==> src/rtl/riscv_pkg.sv <==
// Shared RV32I definitions: opcodes, forwarding selects, load/store funct3
// encodings and the hazard-controller FSM state.
package riscv_pkg;

  localparam int unsigned OPCODE_W = 7;

  localparam logic [OPCODE_W-1:0] RTYPE = 7'b0110011;
  localparam logic [OPCODE_W-1:0] ITYPE = 7'b0010011;
  localparam logic [OPCODE_W-1:0] ILOAD = 7'b0000011;
  localparam logic [OPCODE_W-1:0] STYPE = 7'b0100011;
  localparam logic [OPCODE_W-1:0] BTYPE = 7'b1100011;
  localparam logic [OPCODE_W-1:0] IJALR = 7'b1100111;
  localparam logic [OPCODE_W-1:0] JTYPE = 7'b1101111;
  localparam logic [OPCODE_W-1:0] LUI   = 7'b0110111;
  localparam logic [OPCODE_W-1:0] AUIPC = 7'b0010111;

  typedef enum logic [1:0] {
    FWD_NONE   = 2'b00,
    FWD_EX_MEM = 2'b01,
    FWD_MEM_WB = 2'b10
  } forward_t;

  typedef enum logic [2:0] {
    LOAD_LB  = 3'b000,
    LOAD_LH  = 3'b001,
    LOAD_LW  = 3'b010,
    LOAD_LBU = 3'b100,
    LOAD_LHU = 3'b101
  } load_t;

  typedef enum logic [2:0] {
    STORE_SB = 3'b000,
    STORE_SH = 3'b001,
    STORE_SW = 3'b010
  } store_t;

  typedef enum logic {
    RUN      = 1'b0,
    LD_STALL = 1'b1
  } hz_state_t;

endpackage

==> src/rtl/hazard_ctrl_mc_sat_counter.sv <==
// Saturating up-counter used for the hazard perf counters.
module sat_counter #(
  parameter int unsigned W = 32
) (
  input  logic         clk,
  input  logic         rst,
  input  logic         inc,
  output logic [W-1:0] cnt
);

  always_ff @(posedge clk or posedge rst) begin
    if (rst) begin
      cnt <= '0;
    end else if (inc && (cnt != '1)) begin
      cnt <= cnt + W'(1);
    end
  end

endmodule

==> src/rtl/hazard_ctrl_mc.sv <==
// Pipeline hazard controller: redirects, multi-cycle load-use stalls,
// EX busy holds and data-memory freezes, plus stall/flush perf counters.
module hazard_ctrl_mc
  import riscv_pkg::*;
#(
  parameter int unsigned LOAD_USE_CYCLES = 1,
  parameter int unsigned REG_ADDR_W      = 5,
  parameter int unsigned PERF_CNT_W      = 32
) (
  input  logic                  clk,
  input  logic                  rst,
  input  logic [REG_ADDR_W-1:0] id_rs1,
  input  logic [REG_ADDR_W-1:0] id_rs2,
  input  logic [6:0]            opcode_id,
  input  logic [REG_ADDR_W-1:0] ex_rd,
  input  logic                  ex_load_inst,
  input  logic                  modify_pc_ex,
  input  logic                  ex_busy,
  input  logic                  dmem_wait,
  output logic                  pc_en,
  output logic                  if_id_en,
  output logic                  id_ex_en,
  output logic                  ex_mem_en,
  output logic                  if_id_flush,
  output logic                  im_flush,
  output logic                  id_ex_flush,
  output logic                  ex_mem_flush,
  output logic                  mem_wb_flush,
  output logic                  load_stall,
  output logic [PERF_CNT_W-1:0] stall_cnt,
  output logic [PERF_CNT_W-1:0] flush_cnt
);

  localparam int unsigned LD_CNT_W = 3;
  localparam logic [LD_CNT_W-1:0] LD_INIT = LD_CNT_W'(LOAD_USE_CYCLES - 1);

  hz_state_t           state, state_nxt;
  logic [LD_CNT_W-1:0] ld_cnt, ld_cnt_nxt;
  logic                rs1_used, rs2_used, hz;
  logic                redirect_take;

  // Source-register usage by instruction format
  always_comb begin
    rs1_used = 1'b0;
    rs2_used = 1'b0;
    unique case (opcode_id)
      RTYPE, STYPE, BTYPE: begin
        rs1_used = 1'b1;
        rs2_used = 1'b1;
      end
      ITYPE, ILOAD, IJALR: rs1_used = 1'b1;
      default: ;
    endcase
  end

  assign hz = ex_load_inst && (ex_rd != '0) &&
              ((rs1_used && (ex_rd == id_rs1)) || (rs2_used && (ex_rd == id_rs2)));

  always_ff @(posedge clk or posedge rst) begin
    if (rst) begin
      state  <= RUN;
      ld_cnt <= '0;
    end else begin
      state  <= state_nxt;
      ld_cnt <= ld_cnt_nxt;
    end
  end

  // Priority: dmem freeze > EX busy > redirect > load-use stall
  always_comb begin
    state_nxt     = state;
    ld_cnt_nxt    = ld_cnt;
    pc_en         = 1'b1;
    if_id_en      = 1'b1;
    id_ex_en      = 1'b1;
    ex_mem_en     = 1'b1;
    if_id_flush   = 1'b0;
    im_flush      = 1'b0;
    id_ex_flush   = 1'b0;
    ex_mem_flush  = 1'b0;
    mem_wb_flush  = 1'b0;
    load_stall    = 1'b0;
    redirect_take = 1'b0;
    if (!rst) begin
      if (dmem_wait) begin
        pc_en        = 1'b0;
        if_id_en     = 1'b0;
        id_ex_en     = 1'b0;
        ex_mem_en    = 1'b0;
        mem_wb_flush = 1'b1;
        load_stall   = (state == LD_STALL);
      end else if (ex_busy) begin
        pc_en        = 1'b0;
        if_id_en     = 1'b0;
        id_ex_en     = 1'b0;
        ex_mem_flush = 1'b1;
        load_stall   = (state == LD_STALL);
      end else if (modify_pc_ex) begin
        if_id_flush   = 1'b1;
        im_flush      = 1'b1;
        id_ex_flush   = 1'b1;
        redirect_take = 1'b1;
        state_nxt     = RUN;
        ld_cnt_nxt    = '0;
      end else if (hz || (state == LD_STALL)) begin
        pc_en       = 1'b0;
        if_id_en    = 1'b0;
        id_ex_flush = 1'b1;
        load_stall  = 1'b1;
        if (state == RUN) begin
          if (LOAD_USE_CYCLES > 1) begin
            state_nxt  = LD_STALL;
            ld_cnt_nxt = LD_INIT;
          end
        end else if (ld_cnt <= LD_CNT_W'(1)) begin
          state_nxt  = RUN;
          ld_cnt_nxt = '0;
        end else begin
          ld_cnt_nxt = ld_cnt - LD_CNT_W'(1);
        end
      end
    end
  end

  sat_counter #(.W(PERF_CNT_W)) u_stall_cnt (
    .clk (clk),
    .rst (rst),
    .inc (!pc_en),
    .cnt (stall_cnt)
  );

  sat_counter #(.W(PERF_CNT_W)) u_flush_cnt (
    .clk (clk),
    .rst (rst),
    .inc (redirect_take),
    .cnt (flush_cnt)
  );

endmodule

==> config.mk <==
export PLATFORM = ihp-sg13g2
export DESIGN_NAME = hazard_ctrl_mc
export DESIGN_NICKNAME = d
export VERILOG_FILES = /design/src/rtl/riscv_pkg.sv /design/src/rtl/hazard_ctrl_mc_sat_counter.sv /design/src/rtl/hazard_ctrl_mc.sv
export SDC_FILE = /design/constraint.sdc
export NUM_CORES = 1
export LEC_CHECK = 0
export BUFFER_PORTS_ARGS = -buffer_cell sg13g2_buf_2
export CAP_MARGIN = 10
export CORE_UTILIZATION = 50
export DETAILED_ROUTE_END_ITERATION = 8
export PLACE_DENSITY = 0.8
export SLEW_MARGIN = 0
export SYNTH_ARGS = -nofsm -noshare
export SYNTH_HDL_FRONTEND = slang
export SYNTH_SLANG_ARGS = --single-unit
==> constraint.sdc <==
create_clock -name clk -period 2.8 [get_ports clk]
set_clock_uncertainty 0.2 [all_clocks]
set_input_delay 0.28 -clock clk [delete_from_list [all_inputs] [get_ports clk]]
set_output_delay 0.28 -clock clk [all_outputs]
set_load 0.01 [all_outputs]
==> summary.txt, run 1 <==
Run status
  – Status: finished, violations left
  – Failing checks: max-fanout violations

GRT
  – Global route total overflow: 0
  – Initial antenna violation count: 0
  – First-pass GRT wire length: 19.14 mm
  – Vias in the first global route: 2934
  – Total GRT Usage: 7.920%
  – Largest net degree at the start of global routing: 17

Place
  – Placed inst area: 7198 um2
  – HPWL after detailed placement: 9.494 mm
  – Routability Congestion: 0.6598
  – Cells after DPL: 454
  – Setup slack at placement: 0.5880 ns
  – I/O Buffers: 101

Synth
  – Register area share after synthesis: 53.78%
  – Main combinational cell family by area after synthesis: simple AND/OR/NAND/NOR gates
  – Mapped Cells: 338
  – Area share of and/or/nand/nor cells after synthesis: 24.78%
  – Post-synthesis xor/xnor area fraction: 13.83%
  – Synth unique cells: 30
  – Yosys reg bits: 68
  – Yosys top cell area share: 53.78%
  – Complex-gate fraction of the synthesized area: 3.163%
  – Post-Synthesis Net Count: 366
  – Ys flop type: dfrbpq_1
  – Area contributors post-synth: dfrbpq_1 (54%), xnor2_1 (10%), nand4_1 (5.3%)
  – Post-synthesis mux area share: 1.465%
  – Syn_area_per_cell: 18.33 um2
  – Ys Warns: 1
  – Area leader, netlist: dfrbpq_1
  – Post-synthesis cell area: 6194 um2

Drt
  – DRT Wirelength: 12.03 mm
  – Routed Metal2 length: 6.741 mm
  – Final ANT Viol Nets: 0
  – Wire length on Metal4: 247 um
  – DR top layer: Metal4
  – Vias: 2836
  – Via density: 5.872
  – Avg WL per Cell: 24.90 um
  – Initial DRC count: 194
  – Metal3 wire len: 5.037 mm
  – Detailed Routing Iterations Pass 1: 6
  – Drc violations: 0

CTS
  – Root buffer cell: buf_4
  – Cts bufs inserted: 17
  – Post-CTS setup buffers: 0
  – CTS tree: built
  – CTS hold repair buffers: 0
  – CTS Buffer Depth: 2
  – Clk slew on worst S/H paths: 0.03 ns
  – Quantity of gates resized following cts: 0
  – H-tree Lvls: 4
  – Clock sinks: 68
  – Worst skew pair latency: 0.33 ns

Pwr
  – Power density cells: 307.0 nW/um2
  – Peak VDD IR: 3214 uV
  – Leakage: 322.6 nW
  – Total power: 2.350 mW

Hold path
  – Hold Crit Class: input port to register

Floorplanning
  – Chip width: 146.3 um
  – Initial Utilization: 50.96%
  – Rows: 29
  – Die H: 146.3 um
  – IO Pins: 102
  – # Taps: 0
  – Area of the core: 12150 um2
  – Die area: 21410 um2

STA
  – Max-fanout violation count: 1
  – Highest clock rate: 516.7 MHz
  – RSZ-0062 raised after global routing: false
  – Tcrit/Tclk final: 69.12%
  – PnR worst setup slack: 0.8646 ns
  – Fin. Hold Viols: 0
  – Relative slew slack: 85.94%
  – Worst slew pin tran: 0.3526 ns
  – Final Critical Period: 1.935 ns
  – Final setup TNS: 0 ns
  – Setup violators final: 0
  – Slew Limit Fails: 0

Cells and area
  – Commonest cells after routing, fill and taps aside: buf_2 (102), dfrbpq_1 (68), xnor2_1 (44)
  – Non-filler cells, final: 483
  – Net count, final: 501
  – Antenna cells: 0
  – Area grow syn2layout: 23.58%
  – Share of layout cells above drive strength 1: 25.88%
  – Final instance area: 7655 um2
  – Most common cell after layout, fill and taps aside: buf_2

Critical path
  – Worst path bufs/invs: 2
  – Critical Path Source Type: register
  – Slowest CP cell: nand4_1
  – Crit path cell chain: and4_1 > and3_2 > and2_2 > nand4_1 > buf_1 > buf_1 > nand4_1 > xnor2_1
  – Setup CP Type: register to register
  – Required time worst endpoint: 2.81 ns
  – Crit-path leading delay family: simple AND/OR/NAND/NOR gates
  – Worst-path fanout max: 8
  – Max incr delay on CP: 0.30 ns
  – Worst Path Arrival: 1.94 ns
  – Critical Path End Type: register

Run
  – MaxCap Viol Count: 0
-- stage by stage --
stage / util (%) / hold slack (ns)
after floorplan: - / 0.06462
after global placement: 59.16 / 0.07988
after detailed placement: 59.22 / 0.08269
after CTS: 62.98 / 0.002772
after global routing: 62.98 / 0.01509
final: 62.98 / 0.008510
-- sequential cells by signal, summed over array words and instances, names as in the netlist --
register and count:
u_flush_cnt.cnt 32, ld_cnt 3, state 1, u_stall_cnt.cnt 32
-- cells in the mapped netlist (all sizes together) (6+ instances only) --
master / instances
inv: 15
and4: 12
a21oi: 7
and2: 18
xnor2: 44
xor2: 15
o21ai: 12
nand4: 30
buf: 11
nand2: 20
nor3: 6
nand3: 25
dfrbpq: 68
nor2: 27
-- per-layer routing --
layer   GRT usage [%]  up-vias
Metal1              -     1505
Metal2          21.57     1280
Metal3          11.35       51
Metal4        0.04319        0
Metal5              0        -
-- cells by family after synthesis --
group / Yosys count
compound gates: 21
xor+xnor: 59
buf+inv: 26
flops: 68
mux: 5
simple gates: 159
-- worst paths after layout --
kind | start | end | slack, ns | cells past startpoint
min in group asynchronous | rst | u_flush_cnt.cnt[11]$_DFFE_PP0P_ | 0.08 | 2
hold / removal | modify_pc_ex | ld_cnt[1]$_DFFE_PP0P_ | 0.009 | 4
hold reg to reg | u_stall_cnt.cnt[3]$_DFFE_PP0P_ | u_stall_cnt.cnt[3]$_DFFE_PP0P_ | 0.09 | 1
max in group asynchronous | rst | u_stall_cnt.cnt[7]$_DFFE_PP0P_ | 1.59 | 5
setup / recovery | u_stall_cnt.cnt[10]$_DFFE_PP0P_ | u_stall_cnt.cnt[3]$_DFFE_PP0P_ | 0.86 | 8
setup reg to reg | u_stall_cnt.cnt[10]$_DFFE_PP0P_ | u_stall_cnt.cnt[3]$_DFFE_PP0P_ | 0.86 | 8
-- worst min-delay path: cells and delay by family --
kind            cells  cell delay [ns]
simple gates        1             0.05
compound gates      1             0.05
buf+inv             2             0.13
-- area by class of cell --
| class | instances | area [um2] |
|---|---|---|
| sequential | 68 | 3331 |
| inverter | 15 | 81.65 |
| clock inverter | 12 | 65.32 |
| fill | 644 | 4500 |
| multi-input combinational | 244 | 2678 |
| timing repair buffer | 127 | 1107 |
| clock buffer | 17 | 391.9 |
-- where the power goes --
part	internal [mW]	switching (mW)
clock network	0.443	0.275
logic	0.0915	0.0883
registers	1.41	0.0467
(Power assumes the default switching activity.)
==> run 2, diff against run 1 <==
--- a/config.mk
+++ b/config.mk
@@ -7,9 +7,9 @@
 export LEC_CHECK = 0
 export BUFFER_PORTS_ARGS = -buffer_cell sg13g2_buf_2
 export CAP_MARGIN = 10
-export CORE_UTILIZATION = 50
+export CORE_UTILIZATION = 48
 export DETAILED_ROUTE_END_ITERATION = 8
-export PLACE_DENSITY = 0.8
+export PLACE_DENSITY = 0.81
 export SLEW_MARGIN = 0
 export SYNTH_ARGS = -nofsm -noshare
 export SYNTH_HDL_FRONTEND = slang
==> constraint.sdc (replaced) <==
create_clock -name clk -period 1.7 [get_ports clk]
set_clock_uncertainty 0.2 [all_clocks]
set_input_delay 0.17 -clock clk [delete_from_list [all_inputs] [get_ports clk]]
set_output_delay 0.17 -clock clk [all_outputs]
set_load 0.01 [all_outputs]
==> summary.txt, run 2 (synthesis gave the netlist of run 1 again) <==
Run status
  – Status: finished, violations left
  – Failing checks: max-fanout violations

Drt
  – Via density: 5.735
  – Vias: 2862
  – Drc violations: 0
  – Detailed Routing Iterations Pass 1: 4
  – Final ANT Viol Nets: 0
  – Initial DRC count: 168
  – DRT Wirelength: 11.95 mm
  – Avg WL per Cell: 23.94 um

Cells and area
  – Share of layout cells above drive strength 1: 27.45%
  – Non-filler cells, final: 499
  – Area grow syn2layout: 26.45%
  – Final instance area: 7833 um2
  – Most common cell after layout, fill and taps aside: buf_2
  – Net count, final: 517
  – Largest regs: u_flush_cnt.cnt (32), u_stall_cnt.cnt (32), ld_cnt (3)
  – Commonest cells after routing, fill and taps aside: buf_2 (108), dfrbpq_1 (68), xnor2_1 (44)
  – Antenna cells: 0

Floorplanning
  – # Taps: 0
  – Die area: 22080 um2
  – Initial Utilization: 49.88%
  – Rows: 29
  – Area of the core: 12420 um2
  – Chip width: 148.6 um
  – Die H: 148.6 um
  – IO Pins: 102

Pwr
  – Leakage: 332.0 nW
  – Power density cells: 497.8 nW/um2
  – Peak VDD IR: 5793 uV
  – Total power: 3.899 mW

GRT
  – First-pass GRT wire length: 18.76 mm
  – Initial antenna violation count: 0
  – Total GRT Usage: 7.526%
  – Largest net degree at the start of global routing: 17
  – Vias in the first global route: 2939
  – Global route total overflow: 0

Critical path
  – Critical Path Source Type: input port
  – Required time worst endpoint: 1.33 ns
  – Worst-case reg-to-reg path depth: 7
  – R2R Path Start: u_stall_cnt.cnt[11]$_DFFE_PP0P_
  – Reg2Reg Capture Point: u_stall_cnt.cnt[16]$_DFFE_PP0P_
  – Worst-path fanout max: 6
  – Critical Path End Type: primary output
  – CP Launch Point: modify_pc_ex
  – Worst setup endpoint: load_stall
  – Setup CP Type: input port to primary output
  – Worst Path Arrival: 1.24 ns
  – Reg-to-reg slack, setup: 0.09 ns

STA
  – Min Hold Slack: 0.04066 ns
  – Fin. Hold Viols: 0
  – Worst slew pin tran: 0.3572 ns
  – Final setup TNS: 0 ns
  – Setup violators final: 0
  – Tcrit/Tclk final: 94.93%
  – Highest clock rate: 619.6 MHz
  – Relative slew slack: 85.75%
  – Slew Limit Fails: 0
  – Max-fanout violation count: 1
  – Final Critical Period: 1.614 ns

CTS
  – Cts bufs inserted: 17
  – Worst skew pair latency: 0.33 ns
  – CTS tree: built
  – CTS Buffer Depth: 2
  – H-tree Lvls: 4
  – Root buffer cell: buf_4
  – Clock sinks: 68
  – Clk slew on worst S/H paths: 0.03 ns

Place
  – Cells after DPL: 465
  – Routability Congestion: 0.6114
  – HPWL after detailed placement: 9.505 mm
  – Placed inst area: 7305 um2
  – I/O Buffers: 101

Hold path
  – Hold Crit Class: input port to register

Run
  – MaxCap Viol Count: 0
[run 2: changes by cell type in the layout (fill, tap and decap cells not counted), sizes merged]
| cell | change |
|---|---|
| dlygate4sd3 | +2 |
| buf | +14 |
[run 2: worst min path at each step]
stage | cells past startpoint | from | endpoint | slack (ns)
final | 4 | ex_busy | state$_DFFE_PP0P_ | 0.04
after global routing | 4 | ex_busy | state$_DFFE_PP0P_ | 0.06
after CTS | 4 | ex_busy | state$_DFFE_PP0P_ | 0.03
after detailed placement | 1 | u_stall_cnt.cnt[15]$_DFFE_PP0P_ | u_stall_cnt.cnt[15]$_DFFE_PP0P_ | 0.08
after global placement | 2 | ld_cnt[2]$_DFFE_PP0P_ | ld_cnt[2]$_DFFE_PP0P_ | 0.08
after floorplan | 2 | ld_cnt[2]$_DFFE_PP0P_ | ld_cnt[2]$_DFFE_PP0P_ | 0.06
[run 2: where the power goes]
part           internal (mW)  switching [mW]  total [mW]
clock network          0.729           0.448        1.18
logic                  0.174           0.188       0.362
registers               2.31          0.0462        2.36
[run 2: through the flow]
step                      setup slack (ns)  utilization, %
after floorplan                    0.06964               -
after CTS                          0.03747           62.77
after global placement             0.05647           58.83
after detailed placement           0.02922           58.83
after global routing             -0.005880           63.08
final                              0.08615           63.08
[run 2: final cells by class]
type / instances / area (um2)
flip-flops and latches: 68 / 3331
inverters: 15 / 83.46
repair buffers: 143 / 1268
clock inverters: 12 / 65.32
clock buffers: 17 / 391.9
multi-input cells: 244 / 2693
fillers: 645 / 4585
[run 2: layer usage]
metal | vias up | track usage [%] | wire, um
Metal5 | - | 0 | 0
Metal4 | 0 | 0 | 263
Metal1 | 1540 | - | -
Metal3 | 64 | 11.45 | 5042
Metal2 | 1258 | 19.57 | 6640
[run 2: repair_timing]
item / in CTS / in global routing
setup buffers: 0 / 3
hold endpoints to repair: 6 / 0
setup endpoints to repair: 0 / 14
gates resized for setup: 0 / 5
hold buffers: 2 / 0
[run 2: worst max-delay path, cell delays in order]
cell and delay, ns:
dlygate4sd3_1 0.37, buf_2 0.11, nor2_2 0.07, nand4_1 0.10
o21ai_1 0.13, buf_2 0.11, o21ai_1 0.05, inv_1 0.04
buf_2 0.08
==> run 3, diff against run 2 <==
--- a/config.mk
+++ b/config.mk
@@ -9,7 +9,7 @@
 export CAP_MARGIN = 10
 export CORE_UTILIZATION = 48
 export DETAILED_ROUTE_END_ITERATION = 8
-export PLACE_DENSITY = 0.81
+export PLACE_DENSITY_LB_ADDON = 0.05
 export SLEW_MARGIN = 0
 export SYNTH_ARGS = -nofsm -noshare
 export SYNTH_HDL_FRONTEND = slang
==> summary.txt, run 3 (synthesis gave the netlist of run 1 again) <==
Drt
  – DRT Wirelength: 11.77 mm
  – Routed Metal2 length: 6.221 mm
  – Vias: 2855
  – Final ANT Viol Nets: 0
  – Detailed Routing Iterations Pass 1: 4
  – Via density: 5.544
  – Wire length on Metal4: 99 um
  – Initial DRC count: 143
  – Drc violations: 0
  – Avg WL per Cell: 22.85 um
  – Metal3 wire len: 5.445 mm

Pwr
  – Peak VDD IR: 5392 uV
  – Power density cells: 488.8 nW/um2
  – Leakage: 318.2 nW
  – Total power: 3.915 mW

Run
  – MaxCap Viol Count: 0

GRT
  – Total GRT Usage: 7.403%
  – First-pass GRT wire length: 18.54 mm
  – Vias in the first global route: 3052
  – Initial antenna violation count: 0
  – Global route total overflow: 0
  – Largest net degree at the start of global routing: 17

Cells and area
  – Largest regs: u_flush_cnt.cnt (32), u_stall_cnt.cnt (32), ld_cnt (3)
  – Area grow syn2layout: 29.32%
  – Most common cell after layout, fill and taps aside: buf_2
  – Commonest cells after routing, fill and taps aside: buf_2 (101), dfrbpq_1 (68), buf_1 (49)
  – Post-layout util: 64.51%
  – Net count, final: 533
  – Fill cell count: 659
  – Share of layout cells above drive strength 1: 26.41%
  – Multi-input combinational cell area: 2696 um2
  – Final instance area: 8011 um2
  – Reg area: 3331 um2
  – Antenna cells: 0

CTS
  – Clock sinks: 68
  – Clk slew on worst S/H paths: 0.03 ns
  – Cts bufs inserted: 17
  – Root buffer cell: buf_4
  – CTS tree: built
  – CTS Buffer Depth: 2
  – H-tree Lvls: 4
  – Worst skew pair latency: 0.33 ns

STA
  – Max-fanout violation count: 1
  – Fin. Hold Viols: 0
  – PnR worst setup slack: 0.06898 ns
  – Min Hold Slack: 0.03078 ns
  – Tcrit/Tclk final: 95.94%
  – Worst slew pin tran: 0.2904 ns
  – Final Critical Period: 1.631 ns
  – Highest clock rate: 613.1 MHz
  – Setup violators final: 0
  – Relative slew slack: 88.42%
  – RSZ-0062 raised after global routing: true
  – Slew Limit Fails: 0

Floorplanning
  – Die area: 22080 um2
  – Initial Utilization: 49.88%
  – # Taps: 0
  – Rows: 29
  – Die H: 148.6 um
  – Area of the core: 12420 um2
  – IO Pins: 102
  – Chip width: 148.6 um

Place
  – HPWL after detailed placement: 9.283 mm
  – I/O Buffers: 101
  – Placed inst area: 7432 um2
  – Setup slack at placement: 0.01759 ns
  – Routability Congestion: 0.5845

Critical path
  – Setup CP Type: input port to register
  – Critical Path End Type: register
  – Critical Path Source Type: input port
  – Worst Path Arrival: 1.65 ns
  – Required time worst endpoint: 1.71 ns
  – Worst-path fanout max: 6

Hold path
  – Hold Crit Class: input port to register

Run status
  – Status: finished, violations left
  – Failing checks: max-fanout violations
==> run 3: stage by stage <==
| step | setup TNS, ns | instances |
|---|---|---|
| final | 0 | 515 |
| after global routing | -0.03061 | 515 |
| after CTS | 0 | 509 |
| after detailed placement | 0 | 477 |
| after global placement | 0 | 477 |
| after floorplan | 0 | 338 |
==> run 3: worst max-delay path, stage by stage <==
cell and delay (ns):
dlygate4sd3_1 0.36, buf_4 0.09, nand2b_2 0.12, nor4_2 0.26
nand4_1 0.18, buf_1 0.12, nor2_2 0.09, nand3_1 0.11
mux2_1 0.14
==> run 3: power breakdown <==
| part | internal [mW] | switching (mW) | total [mW] |
|---|---|---|---|
| Combinational | 0.189 | 0.203 | 0.392 |
| Clock | 0.729 | 0.445 | 1.17 |
| Sequential | 2.31 | 0.0348 | 2.35 |
==> run 3: layout make-up <==
cell class,count,area share [%]
inverter,15,1.042
clock buffer,17,4.892
sequential,68,41.59
multi-input combinational,244,33.66
clock inverter,12,0.8154
timing repair buffer,159,18.01
==> run 3: path summary, 6_finish.rpt <==
path                                                 start                         endpoint  slack, ns  depth (start not counted)
hold / removal                                   dmem_wait  u_flush_cnt.cnt[17]$_DFFE_PP0P_       0.03                          5
max in group asynchronous                              rst   u_stall_cnt.cnt[0]$_DFFE_PP0P_       0.60                          5
min in group asynchronous                              rst            ld_cnt[1]$_DFFE_PP0P_       0.31                          3
setup reg to reg           u_stall_cnt.cnt[11]$_DFFE_PP0P_  u_stall_cnt.cnt[24]$_DFFE_PP0P_       0.11                          7
hold reg to reg                      ld_cnt[2]$_DFFE_PP0P_            ld_cnt[2]$_DFFE_PP0P_       0.09                          2
setup / recovery                                       rst  u_flush_cnt.cnt[30]$_DFFE_PP0P_       0.07                          9
==> run 3: timing repair <==
action                     4_1_cts  5_1_grt
hold endpoints to repair         7        0
setup endpoints to repair        0       37
setup buffers                    0        7
hold buffers                     3        0
resized for setup                0        8
==> run 3: layer usage <==
layer   up-vias  global-route usage (%)  part of all wire [%]
Metal1     1568                       -                     -
Metal2     1256                   17.74                    53
Metal3       31                   12.43                    46
Metal4        0                       0                  0.84
Metal5        -                       0                     0
